$ cat src/rtl/pb_updown_counter.sv
// pb_updown_counter
// Bounded up/down counter driven by one-cycle push-button release pulses.
// After each accepted pulse a lockout window drops further requests so a
// glitchy release cannot double-step. Limits either saturate or wrap.

module pb_updown_counter #(
   parameter int WIDTH       = 4,
   parameter int MAX_VAL     = 9,
   parameter int INIT_VAL    = 0,
   parameter int WRAP        = 0,
   parameter int LOCKOUT_CYC = 3
) (
   input  logic             clk,
   input  logic             rst,
   input  logic             up_rel,
   input  logic             dn_rel,
   input  logic             clr,
   output logic [WIDTH-1:0] count,
   output logic             step,
   output logic             at_max,
   output logic             at_min,
   output logic             busy
);

   // Lockout counter must hold LOCKOUT_CYC; keep at least one bit when disabled.
   localparam int LW = (LOCKOUT_CYC > 0) ? $clog2(LOCKOUT_CYC + 1) : 1;

   localparam logic [WIDTH-1:0] MAXV  = WIDTH'(MAX_VAL);
   localparam logic [WIDTH-1:0] INITV = WIDTH'(INIT_VAL);
   localparam logic [LW-1:0]    LOCKV = LW'(LOCKOUT_CYC);

   localparam logic [0:0] S_IDLE = 1'b0;
   localparam logic [0:0] S_LOCK = 1'b1;

   logic [WIDTH-1:0] r_count;
   logic             r_step;
   logic             r_atMax;
   logic             r_atMin;
   logic [0:0]       r_state;
   logic [LW-1:0]    r_lockCnt;

   logic [WIDTH-1:0] w_nextCount;
   logic             w_nextStep;
   logic [0:0]       w_nextState;
   logic [LW-1:0]    w_nextLock;

   // Next-state logic: clr wins, then lockout drops requests, then a
   // simultaneous up/down cancels, otherwise a single request moves the count.
   always_comb begin
      w_nextCount = r_count;
      w_nextStep  = 1'b0;
      w_nextState = r_state;
      w_nextLock  = r_lockCnt;
      if (clr) begin
         w_nextCount = INITV;
         w_nextStep  = (r_count != INITV);
         w_nextLock  = '0;
         w_nextState = S_IDLE;
      end else if (r_state == S_LOCK) begin
         w_nextLock = r_lockCnt - 1'b1;
         if (r_lockCnt <= LW'(1)) begin
            w_nextLock  = '0;
            w_nextState = S_IDLE;
         end
      end else if (up_rel ^ dn_rel) begin
         if (up_rel) begin
            // Limit check happens before the increment so the register never overflows.
            if (r_count >= MAXV) begin
               if (WRAP != 0) w_nextCount = '0;
            end else begin
               w_nextCount = r_count + 1'b1;
            end
         end else begin
            // Wrapping down from zero lands on MAX_VAL, not the all-ones value.
            if (r_count == '0) begin
               if (WRAP != 0) w_nextCount = MAXV;
            end else begin
               w_nextCount = r_count - 1'b1;
            end
         end
         w_nextStep = (w_nextCount != r_count);
         if (LOCKOUT_CYC > 0) begin
            w_nextLock  = LOCKV;
            w_nextState = S_LOCK;
         end
      end
   end

   // State and output registers; limit flags are computed from the next count
   // so they change on the same edge as count.
   always_ff @(posedge clk or posedge rst) begin
      if (rst) begin
         r_count   <= INITV;
         r_step    <= 1'b0;
         r_atMax   <= (INITV == MAXV);
         r_atMin   <= (INITV == '0);
         r_state   <= S_IDLE;
         r_lockCnt <= '0;
      end else begin
         r_count   <= w_nextCount;
         r_step    <= w_nextStep;
         r_atMax   <= (w_nextCount == MAXV);
         r_atMin   <= (w_nextCount == '0);
         r_state   <= w_nextState;
         r_lockCnt <= w_nextLock;
      end
   end

   assign count  = r_count;
   assign step   = r_step;
   assign at_max = r_atMax;
   assign at_min = r_atMin;
   assign busy   = (r_state == S_LOCK);

endmodule

$ cat config.mk
export PLATFORM = asap7
export DESIGN_NAME = pb_updown_counter
export DESIGN_NICKNAME = d
export VERILOG_FILES = /design/src/rtl/pb_updown_counter.sv
export SDC_FILE = /design/constraint.sdc
export NUM_CORES = 1
export LEC_CHECK = 0
export ABC_CLOCK_PERIOD_IN_PS = 297
export BUFFER_PORTS_ARGS = -buffer_cell BUFx3_ASAP7_75t_R
export CAP_MARGIN = 5
export CORE_ASPECT_RATIO = 1.1
export CORE_UTILIZATION = 54
export CORNER = TC
export DETAILED_ROUTE_END_ITERATION = 7
export PLACE_DENSITY = 0.86
export SETUP_SLACK_MARGIN = 10.0
export SYNTH_ARGS = -nofsm -noshare
export SYNTH_HDL_FRONTEND = slang
export SYNTH_SLANG_ARGS = --single-unit
$ cat constraint.sdc
# times in ps, capacitances in fF
create_clock -name clk -period 297 [get_ports clk]
set_input_delay 29.7 -clock clk [delete_from_list [all_inputs] [get_ports clk]]
set_output_delay 29.7 -clock clk [all_outputs]
set_load 1 [all_outputs]
==> summary.md, run 1 <==
| Metric | Value |
|---|---|
| Layout Nets | 107 |
| Syn Inst Count | 78 |
| FF+latch count, synth | 10 |
| Port-buffer cells | 12 |
| Int Power | 66.9 uW |
| Max FO, Critical Path | 7 |
| Power Total | 106 uW |
| CP endpoint kind | flop |
| # setup viols final | 0 |
| NetSw | 39.4 uW |
| Num Clock Sinks | 10 |
| Total CTS buffers | 3 |
| Startpoint types | flop |
| Final min period | 277 ps |
| Post-Syn Area | 9.91 um^2 |
| Sw Ratio | 37.0% |
| Critical path arrival | 313 ps |
| Main area contributors after synthesis | DFFASRHQNx1 (38%), AO21x1 (7.9%), AND3x1 (5.3%), INVx1 (4.9%), OA211x2 (4.7%) |
| Max Cap Violations | 0 |
| First-pass iteration count of the detailed router | 4 |
| Placer congestion estimate | 0.490 |
| CP required | 333 ps |
| Top-area cell type share of the netlist area | 38.2% |
| Placement Cell Area | 12.1 um^2 |
| Grt ovf | 0 |
| IO Pins | 13 |
| HP Class | in2reg |
| Tcrit/Tclk final | 93.2% |
| Gr usage total | 6.94% |
| Rel. slew slack | 72.3% |
| Register area share after synthesis | 38.2% |
| Iteration-0 DRC Markers | 17 |
| CTS tree | done |
| Design Area, Final | 12.3 um^2 |
| Starting Density | 56.7% |
| Maximum clock insertion buffer count | 2 |
| Overall die height | 6.49 um |
| Reg power frac | 37.5% |
| Drt via density | 5.64 |
| Total routed wirelength | 195 um |
| Syn Area/Cell | 0.127 um^2 |
| Unrepaired setup endpoints after global routing | no |
| Clock Tree Root | BUFx2 |
| Worst vdd ir | 2.50 mV |
| Core Area | 17.5 um^2 |
| Share of cells above drive strength 1 | 33.0% |
| Clock share of power | 22.0% |
| First-pass GRT wire length | 332 um |
| Netlist cell types | 25 |
| Worst Tran Pin Value | 88.5 ps |
| Per-cell routed wire length | 1.48 um |
| Post-layout util | 70.4% |
| Antenna Nets Post-Route | 0 |
| Hold-fix buffers, CTS | 0 |
| Vias in the first global route | 775 |
| Fmax | 3610 MHz |
| Largest area contributor in the netlist | DFFASRHQNx1 |
| DRC viols | 0 |
| Pwr dens | 8630 mW/mm^2 |
| DIE AREA | 39.5 um^2 |
| Logic pwr share | 40.6% |
| Dpl hpwl | 158 um |
| Pleak | 8.88 nW |
| Area growth from synthesis to layout | 24.3% |
| N_diodes | 0 |
| Post-CTS Setup Inserts | 0 |
| Setup Skew | 2.25 ps |
| Via count | 744 |
| Pin count of the biggest net entering global routing | 11 |
| Status | complete, no violations |
| Final slew viol count | 0 |
| Setup TNS | 0 ps |
| Critical path class | reg2reg |
| Worst skew pair latency | 39 ps |
| # resized after CTS | 0 |
| Fin. Hold Viols | 0 |
| H-tree Lvls | 1 |
| Cell Rows | 16 |
| Die width | 6.09 um |
| Yosys warning count | 1 |
| Clock slew at reported path FFs | 19 ps |
==> routing by layer <==
metal	routed length (um)	global-route usage, %
M2	62	11.8
M3	102	15.6
M4	20	2.45
M5	8	3.93
M6	0	0
M7	0	0
==> per-stage QoR <==
stage                     std cells  worst slack (ps)  hold WS [ps]
after floorplan                  87              32.9          29.9
after global placement          129              29.6          49.5
after detailed placement        129              23.7          49.6
after CTS                       132              22.1          3.98
after global routing            132              14.9          2.38
final                           132              20.3          4.81
==> cells in the final DEF (no fill, tap or decap), drive strengths merged <==
master,n
OR4,2
AND3,6
OA22,1
AND4,3
XNOR2,1
AO21,9
OR3,5
OA211,4
NAND2,3
BUF,17
INV,15
AOI21,2
AND2,2
OA21,3
NOR2,4
XOR2,1
TIEHI,10
AOI221,1
DFFASRHQN,10
AO32,1
==> cells in the mapped netlist <==
cell type,count
AND3x1,6
AND2x4,1
OA211x2,4
DFFASRHQNx1,10
INVx3,1
AND2x2,1
XNOR2x2,1
AO21x1,9
BUFx6f,1
AOI21x1,2
XOR2x2,1
AND4x1,3
AO32x1,1
INVx2,2
INVx1,11
INVx8,1
OA22x2,1
NAND2x1,3
NOR2x1,4
AOI221x1,1
OR4x1,2
OA21x2,3
OR3x1,5
TIEHIx1,1
BUFx2,3
==> final cells by class <==
cell class | count | area [um^2]
inverters | 15 | 0.816
well taps | 32 | 0.933
repair buffers | 14 | 1.22
multi-input cells | 48 | 4.90
fillers | 90 | 5.18
clock buffers | 3 | 0.219
tie cells | 10 | 0.437
flip-flops and latches | 10 | 3.79
==> path summary, 6_finish.rpt <==
check / start / end / slack, ps / cells after the start
setup / recovery: count[0] / at_min / 20 / 6
hold / removal: clr / r_lockCnt[1] / 5 / 2
setup reg to reg: count[0] / at_min / 20 / 6
hold reg to reg: r_lockCnt[1] / r_lockCnt[1] / 77 / 2
max in group asynchronous: rst / at_min / 246 / 2
min in group asynchronous: rst / count[3] / 5 / 2
==> power by group through the flow <==
stage / logic (mW) / clock network [mW] / registers [mW]
2_1_floorplan: 0.0343 / 0 / 0.0389
3_3_place_gp: 0.0423 / 0 / 0.0403
3_5_place_dp: 0.0428 / 0 / 0.0405
4_1_cts: 0.0430 / 0.0237 / 0.0398
5_1_grt: 0.0450 / 0.0255 / 0.0401
6_report: 0.0431 / 0.0233 / 0.0398
==> state kept, by name, summed over array words and instances, names as in the netlist <==
signal     cells
at_min         1
at_max         1
step           1
r_lockCnt      2
busy           1
count          4
==> cell families (layout without fill, tap and decap cells) <==
kind of cell / Yosys count / count (layout) / synth area share [%]
XOR/XNOR: 2 / 2 / 3.24
flip-flops: 10 / 10 / 38.2
buffers and inverters: 19 / 32 / 11.9
other: 1 / 10 / 0.441
AND/OR/NAND/NOR: 25 / 25 / 23.4
AO/OA/AOI/OAI: 21 / 21 / 22.8
==> worst max-delay path, stage by stage (launching register included) <==
cell and delay (ps):
DFFASRHQNx1 87, INVx3 23, AND3x1 30, XNOR2x2 36
OA211x2 34, OA22x2 27, OA211x2 37
No activity file was read; power rests on OpenSTA's default activity.
==> inputs of run 2 (changes only) <==
--- a/config.mk
+++ b/config.mk
@@ -13,6 +13,7 @@
 export CORNER = TC
 export DETAILED_ROUTE_END_ITERATION = 7
 export PLACE_DENSITY = 0.86
+export RECOVER_POWER = 25
 export SETUP_SLACK_MARGIN = 10.0
 export SYNTH_ARGS = -nofsm -noshare
 export SYNTH_HDL_FRONTEND = slang
==> run 2 against run 1 <==
Compared with the run above:
- flip-flop and latch count unchanged
- worst setup slack is the same
- hold slack did not move
- via count stayed put
- final cell count did not move
- core utilization fell by 0.083 points
- sequential power barely moved
- non-clock buffer count unchanged
- combinational power about the same
- critical endpoint unchanged
- largest cell class unchanged
- largest power group unchanged
==> summary.md, run 2 (synthesized netlist as in run 1, its figures left out) <==
| Metric | Value |
|---|---|
| CP required | 333 ps |
| Status | complete, no violations |
| # setup viols final | 0 |
| Commonest non-fill, non-tap cell in the layout | BUFx3 |
| Fillers | 91 |
| Commonest non-fill, non-tap cells in the layout | BUFx3 (13), INVx1 (11), DFFASRHQNx1 (10), TIEHIx1 (10), AO21x1 (9) |
| HP Class | in2reg |
| Worst vdd ir | 2.50 mV |
| Worst Tran Pin Value | 88.5 ps |
| CP endpoint kind | flop |
| Placer congestion estimate | 0.490 |
| Pin count of the biggest net entering global routing | 11 |
| Drt via density | 5.64 |
| Core Area | 17.5 um^2 |
| Per-cell routed wire length | 1.48 um |
| Num Clock Sinks | 10 |
| Vias in the first global route | 775 |
| N_diodes | 0 |
| Iteration-0 DRC Markers | 17 |
| M2 wire length | 62 um |
| Starting Density | 56.7% |
| Worst skew pair latency | 39 ps |
| CP cell instances | INVx3 -> AND3x1 -> XNOR2x2 -> OA211x2 -> OA22x2 -> OA211x2 |
| Hold-fix buffers, CTS | 0 |
| CP max-delay cell | DFFASRHQNx1 |
| Worst path depth | 6 |
| Share of cells above drive strength 1 | 33.0% |
| FF-to-FF path depth | 6 |
| Overall die height | 6.49 um |
| IO Pins | 13 |
| Power Total | 106 uW |
| Die width | 6.09 um |
| Top Family by Delay on Critical Path | compound AO/OA/AOI/OAI gates |
| Grt ovf | 0 |
| Fmax | 3610 MHz |
| Max Cap Violations | 0 |
| Cell Rows | 16 |
| Buf/Inv on CP | 1 |
| Startpoint types | flop |
| H-tree Lvls | 1 |
| CTS tree | done |
| Setup Skew | 2.25 ps |
| Critical path arrival | 313 ps |
| Tcrit/Tclk final | 93.2% |
| Fin. Hold Viols | 0 |
| Layout Nets | 107 |
| Hold depth | 2 |
| Via count | 744 |
| Maximum clock insertion buffer count | 2 |
| Pleak | 8.85 nW |
| Pwr dens | 8630 mW/mm^2 |
| First-pass iteration count of the detailed router | 4 |
| Antenna Nets Post-Route | 0 |
| Final slew viol count | 0 |
| Unrepaired setup endpoints after global routing | no |
| Clock slew at reported path FFs | 19 ps |
| Dpl hpwl | 158 um |
| Clock Tree Root | BUFx2 |
| DIE AREA | 39.5 um^2 |
| Setup TNS | 0 ps |
| M4 WL | 20 um |
| Post-CTS Setup Inserts | 0 |
| # resized after CTS | 0 |
| Critical path class | reg2reg |
| First-pass GRT wire length | 332 um |
| Gr usage total | 6.94% |
| DRC viols | 0 |
| Port-buffer cells | 12 |
| Total routed wirelength | 195 um |
| Final min period | 277 ps |
| Rel. slew slack | 72.3% |
| Most common cell on crit path | OA211x2 |
| Total CTS buffers | 3 |
| Max FFs per register | 4 |
| Crit-path max cell delay | 87 ps |
| Max FO, Critical Path | 7 |
| M3 routed WL | 102 um |
| Area growth from synthesis to layout | 24.1% |
-- run 2: cell types whose count changed in the layout (fill, tap and decap cells not counted) --
cell,delta
BUFx2,+1
BUFx3,-1
-- run 2: worst register-to-register path, stage by stage (launching register included) --
cell,delay [ps]
DFFASRHQNx1,87
INVx3,23
AND3x1,30
XNOR2x2,36
OA211x2,34
OA22x2,27
OA211x2,37
-- run 2: stage by stage --
| step | setup slack (ps) | area [um^2] | hold slack [ps] | util (%) | cells |
|---|---|---|---|---|---|
| floorplan | 32.9 | 10.3 | 29.9 | - | 87 |
| global placement | 29.6 | 12.1 | 49.5 | 69.2 | 129 |
| detailed placement | 23.7 | 12.1 | 49.6 | 69.2 | 129 |
| CTS | 22.1 | 12.3 | 3.98 | 70.4 | 132 |
| global route | 14.9 | 12.3 | 2.38 | 70.3 | 132 |
| finish | 20.3 | 12.3 | 4.81 | 70.3 | 132 |
-- run 2: path summary, 6_finish.rpt --
kind | from | endpoint | slack [ps]
min in group asynchronous | rst | count[3] | 6
worst min register to register | r_lockCnt[1] | r_lockCnt[1] | 77
worst min-delay path | clr | r_lockCnt[1] | 5
worst max register to register | count[0] | at_min | 20
max in group asynchronous | rst | at_min | 245
worst max-delay path | count[0] | at_min | 20
-- run 2: power breakdown --
part | total (mW) | switching [mW] | internal [mW]
sequential | 0.0398 | 0.00502 | 0.0348
combinational | 0.0430 | 0.0214 | 0.0216
clock | 0.0233 | 0.0129 | 0.0104
-- run 2: area by class of cell --
type                    instances  area (um^2)  area share, %
well taps                      32        0.933           7.58
multi-input cells              48         4.90           39.8
tie cells                      10        0.437           3.55
repair buffers                 14         1.21           9.83
clock buffers                   3        0.219           1.78
inverters                      15        0.816           6.64
flip-flops and latches         10         3.79           30.8
-- run 2: metal layers --
| layer | share of wire, % | track usage, % |
|---|---|---|
| M7 | 0 | 0 |
| M6 | 0 | 0 |
| M5 | 4.1 | 3.93 |
| M4 | 10 | 2.45 |
| M3 | 52 | 15.6 |
| M2 | 32 | 11.8 |
==> inputs of run 3 (changes only) <==
==> config.mk (replaced) <==
export PLATFORM = asap7
export DESIGN_NAME = pb_updown_counter
export DESIGN_NICKNAME = d
export VERILOG_FILES = /design/src/rtl/pb_updown_counter.sv
export SDC_FILE = /design/constraint.sdc
export NUM_CORES = 1
export LEC_CHECK = 0
export ABC_CLOCK_PERIOD_IN_PS = 320
export BUFFER_PORTS_ARGS = -buffer_cell BUFx3_ASAP7_75t_R
export CAP_MARGIN = 5
export CORE_UTILIZATION = 59
export CORNER = TC
export DETAILED_ROUTE_END_ITERATION = 7
export PLACE_DENSITY = 0.92
export RECOVER_POWER = 50
export SETUP_SLACK_MARGIN = 10.0
export SYNTH_ARGS = -nofsm -noshare
export SYNTH_HDL_FRONTEND = slang
export SYNTH_SLANG_ARGS = --single-unit
==> constraint.sdc (replaced) <==
# times in ps, capacitances in fF
create_clock -name clk -period 320 [get_ports clk]
set_input_delay 32 -clock clk [delete_from_list [all_inputs] [get_ports clk]]
set_output_delay 32 -clock clk [all_outputs]
set_load 1 [all_outputs]
==> run 3 against run 2 <==
Compared with the run above:
- via count rose by 3.6%
- worst setup slack improved by 16 ps
- die area fell by 5.9%
- final cell count fell by 3.8%
- clock power rose by 42%
- hold slack improved by 0.74 ps
- first-iteration DRC count rose by 18%
- flip-flop and latch count did not move
- fmax fell by 2.4%
- total power rose by 2.5%
==> summary.md, run 3 (synthesized netlist as in run 1, its figures left out) <==
| Metric | Value |
|---|---|
| Critical path arrival | 321 ps |
| Commonest non-fill, non-tap cell in the layout | INVx1 |
| # resized after CTS | 0 |
| Core Area | 15.3 um^2 |
| Final min period | 283 ps |
| Placer congestion estimate | 0.518 |
| Post-layout util | 79.3% |
| Setup Skew | 2.69 ps |
| FF-to-FF path depth | 6 |
| Inst Count DP | 123 |
| Final slew viol count | 0 |
| CP required | 357 ps |
| Logic pwr share | 34.1% |
| Worst skew pair latency | 40 ps |
| Origin of the critical flop-to-flop path | count[1] |
| Max FO, Critical Path | 8 |
| Startpoint types | flop |
| NetSw | 37.7 uW |
| Overall die height | 6.10 um |
| Tcrit/Tclk final | 88.6% |
| CTS tree | done |
| Dpl hpwl | 148 um |
| Final Non-Filler Cells | 127 |
| Fin. Hold Viols | 0 |
| Sw Ratio | 34.6% |
| Grt ovf | 0 |
| Rel. slew slack | 69.4% |
| Critical path class | reg2reg |
| Per-cell routed wire length | 1.45 um |
| Commonest non-fill, non-tap cells in the layout | INVx1 (11), DFFASRHQNx1 (10), TIEHIx1 (10) |
| Total routed wirelength | 184 um |
| Multi-input logic area | 4.90 um^2 |
| CP endpoint kind | flop |
| Die width | 6.10 um |
| Hold-fix buffers, CTS | 0 |
| Port-buffer cells | 12 |
| Clock slew at reported path FFs | 21 ps |
| Post-CTS Setup Inserts | 0 |
| Pin count of the biggest net entering global routing | 11 |
| Max Cap Violations | 0 |
| Reg-to-reg setup timing slack | 37 ps |
| Starting Density | 64.8% |
| Worst R2R End | at_min |
| Share of cells above drive strength 1 | 32.3% |
| Fillers | 87 |
| Max FFs per register | 4 |
| Unrepaired setup endpoints after global routing | no |
| Maximum clock insertion buffer count | 2 |
| Pleak | 8.56 nW |
| Final worst slack | 36.5 ps |
| Iteration-0 DRC Markers | 20 |
| # setup viols final | 0 |
| Drt via density | 6.07 |
| Pwr dens | 8960 mW/mm^2 |
| First-pass GRT wire length | 305 um |
| Pre-CTS WS | 39.4 ps |
| Worst Tran Pin Value | 97.9 ps |
| Int Power | 71.2 uW |
| Vias in the first global route | 694 |
| Num Clock Sinks | 10 |
| Reg power frac | 35.4% |
| IO Pins | 13 |
| N_diodes | 0 |
| Total CTS buffers | 3 |
| DIE AREA | 37.2 um^2 |
| Worst vdd ir | 2.22 mV |
| Gr usage total | 6.95% |
| Clock share of power | 30.5% |
| CP startpoint | count[1] |
| DRC viols | 0 |
| Storage element area | 3.79 um^2 |
| Clock Tree Root | BUFx2 |
| Cell Rows | 14 |
| Via count | 771 |
| Status | complete, no violations |
| First-pass iteration count of the detailed router | 4 |
| Setup TNS | 0 ps |
| Antenna Nets Post-Route | 0 |
| Worst Setup EP | at_min |
| HP Class | in2reg |
| Power Total | 109 uW |
| Area growth from synthesis to layout | 22.5% |
| Fmax | 3530 MHz |
| H-tree Lvls | 1 |
| Layout Nets | 105 |
[run 3: worst min-delay path by stage]
stage,cells after the start,startpoint,end,slack (ps)
final,2,clr,r_lockCnt[1],6
after global routing,2,clr,r_lockCnt[1],7
after CTS,2,rst,count[3],6
after detailed placement,2,clr,r_lockCnt[1],51
after global placement,2,clr,r_lockCnt[1],51
after floorplan,1,rst,at_max,32
[run 3: layout make-up]
type | count | share of cell area, %
clock buffer | 4 | 3.24
inverter | 15 | 6.72
multi-input combinational | 48 | 40.3
sequential | 10 | 31.2
tap | 28 | 6.72
tie | 10 | 3.60
timing repair buffer | 12 | 8.16
[run 3: critical path: stages (launching register included)]
cell and delay [ps]:
DFFASRHQNx1 99, INVx8 19, AND3x1 28, XNOR2x2 35, OA211x2 34, OA22x2 27, OA211x2 37
[run 3: metrics by stage]
stage,hold slack (ps),instance area [um^2]
final,5.55,12.1
after CTS,5.65,12.2
after floorplan,32.2,10.3
after detailed placement,51.2,11.8
after global placement,51.5,11.8
after global routing,6.72,12.1
[run 3: power by group through the flow]
stage	combinational, mW	clock (mW)	sequential [mW]
global placement	0.0371	0	0.0390
CTS	0.0379	0.0329	0.0385
floorplan	0.0319	0	0.0361
finish	0.0372	0.0332	0.0385
global route	0.0390	0.0340	0.0389
detailed placement	0.0378	0	0.0392
[run 3: metal layers]
metal	share of wire, %	vias up	global-route usage (%)	wire length [um]
M7	0	-	0	0
M6	0	0	0	0
M5	4.9	0	3.76	9
M1	-	296	-	-
M4	15	11	2.36	27
M3	51	65	13.7	93
M2	29	399	14.4	53
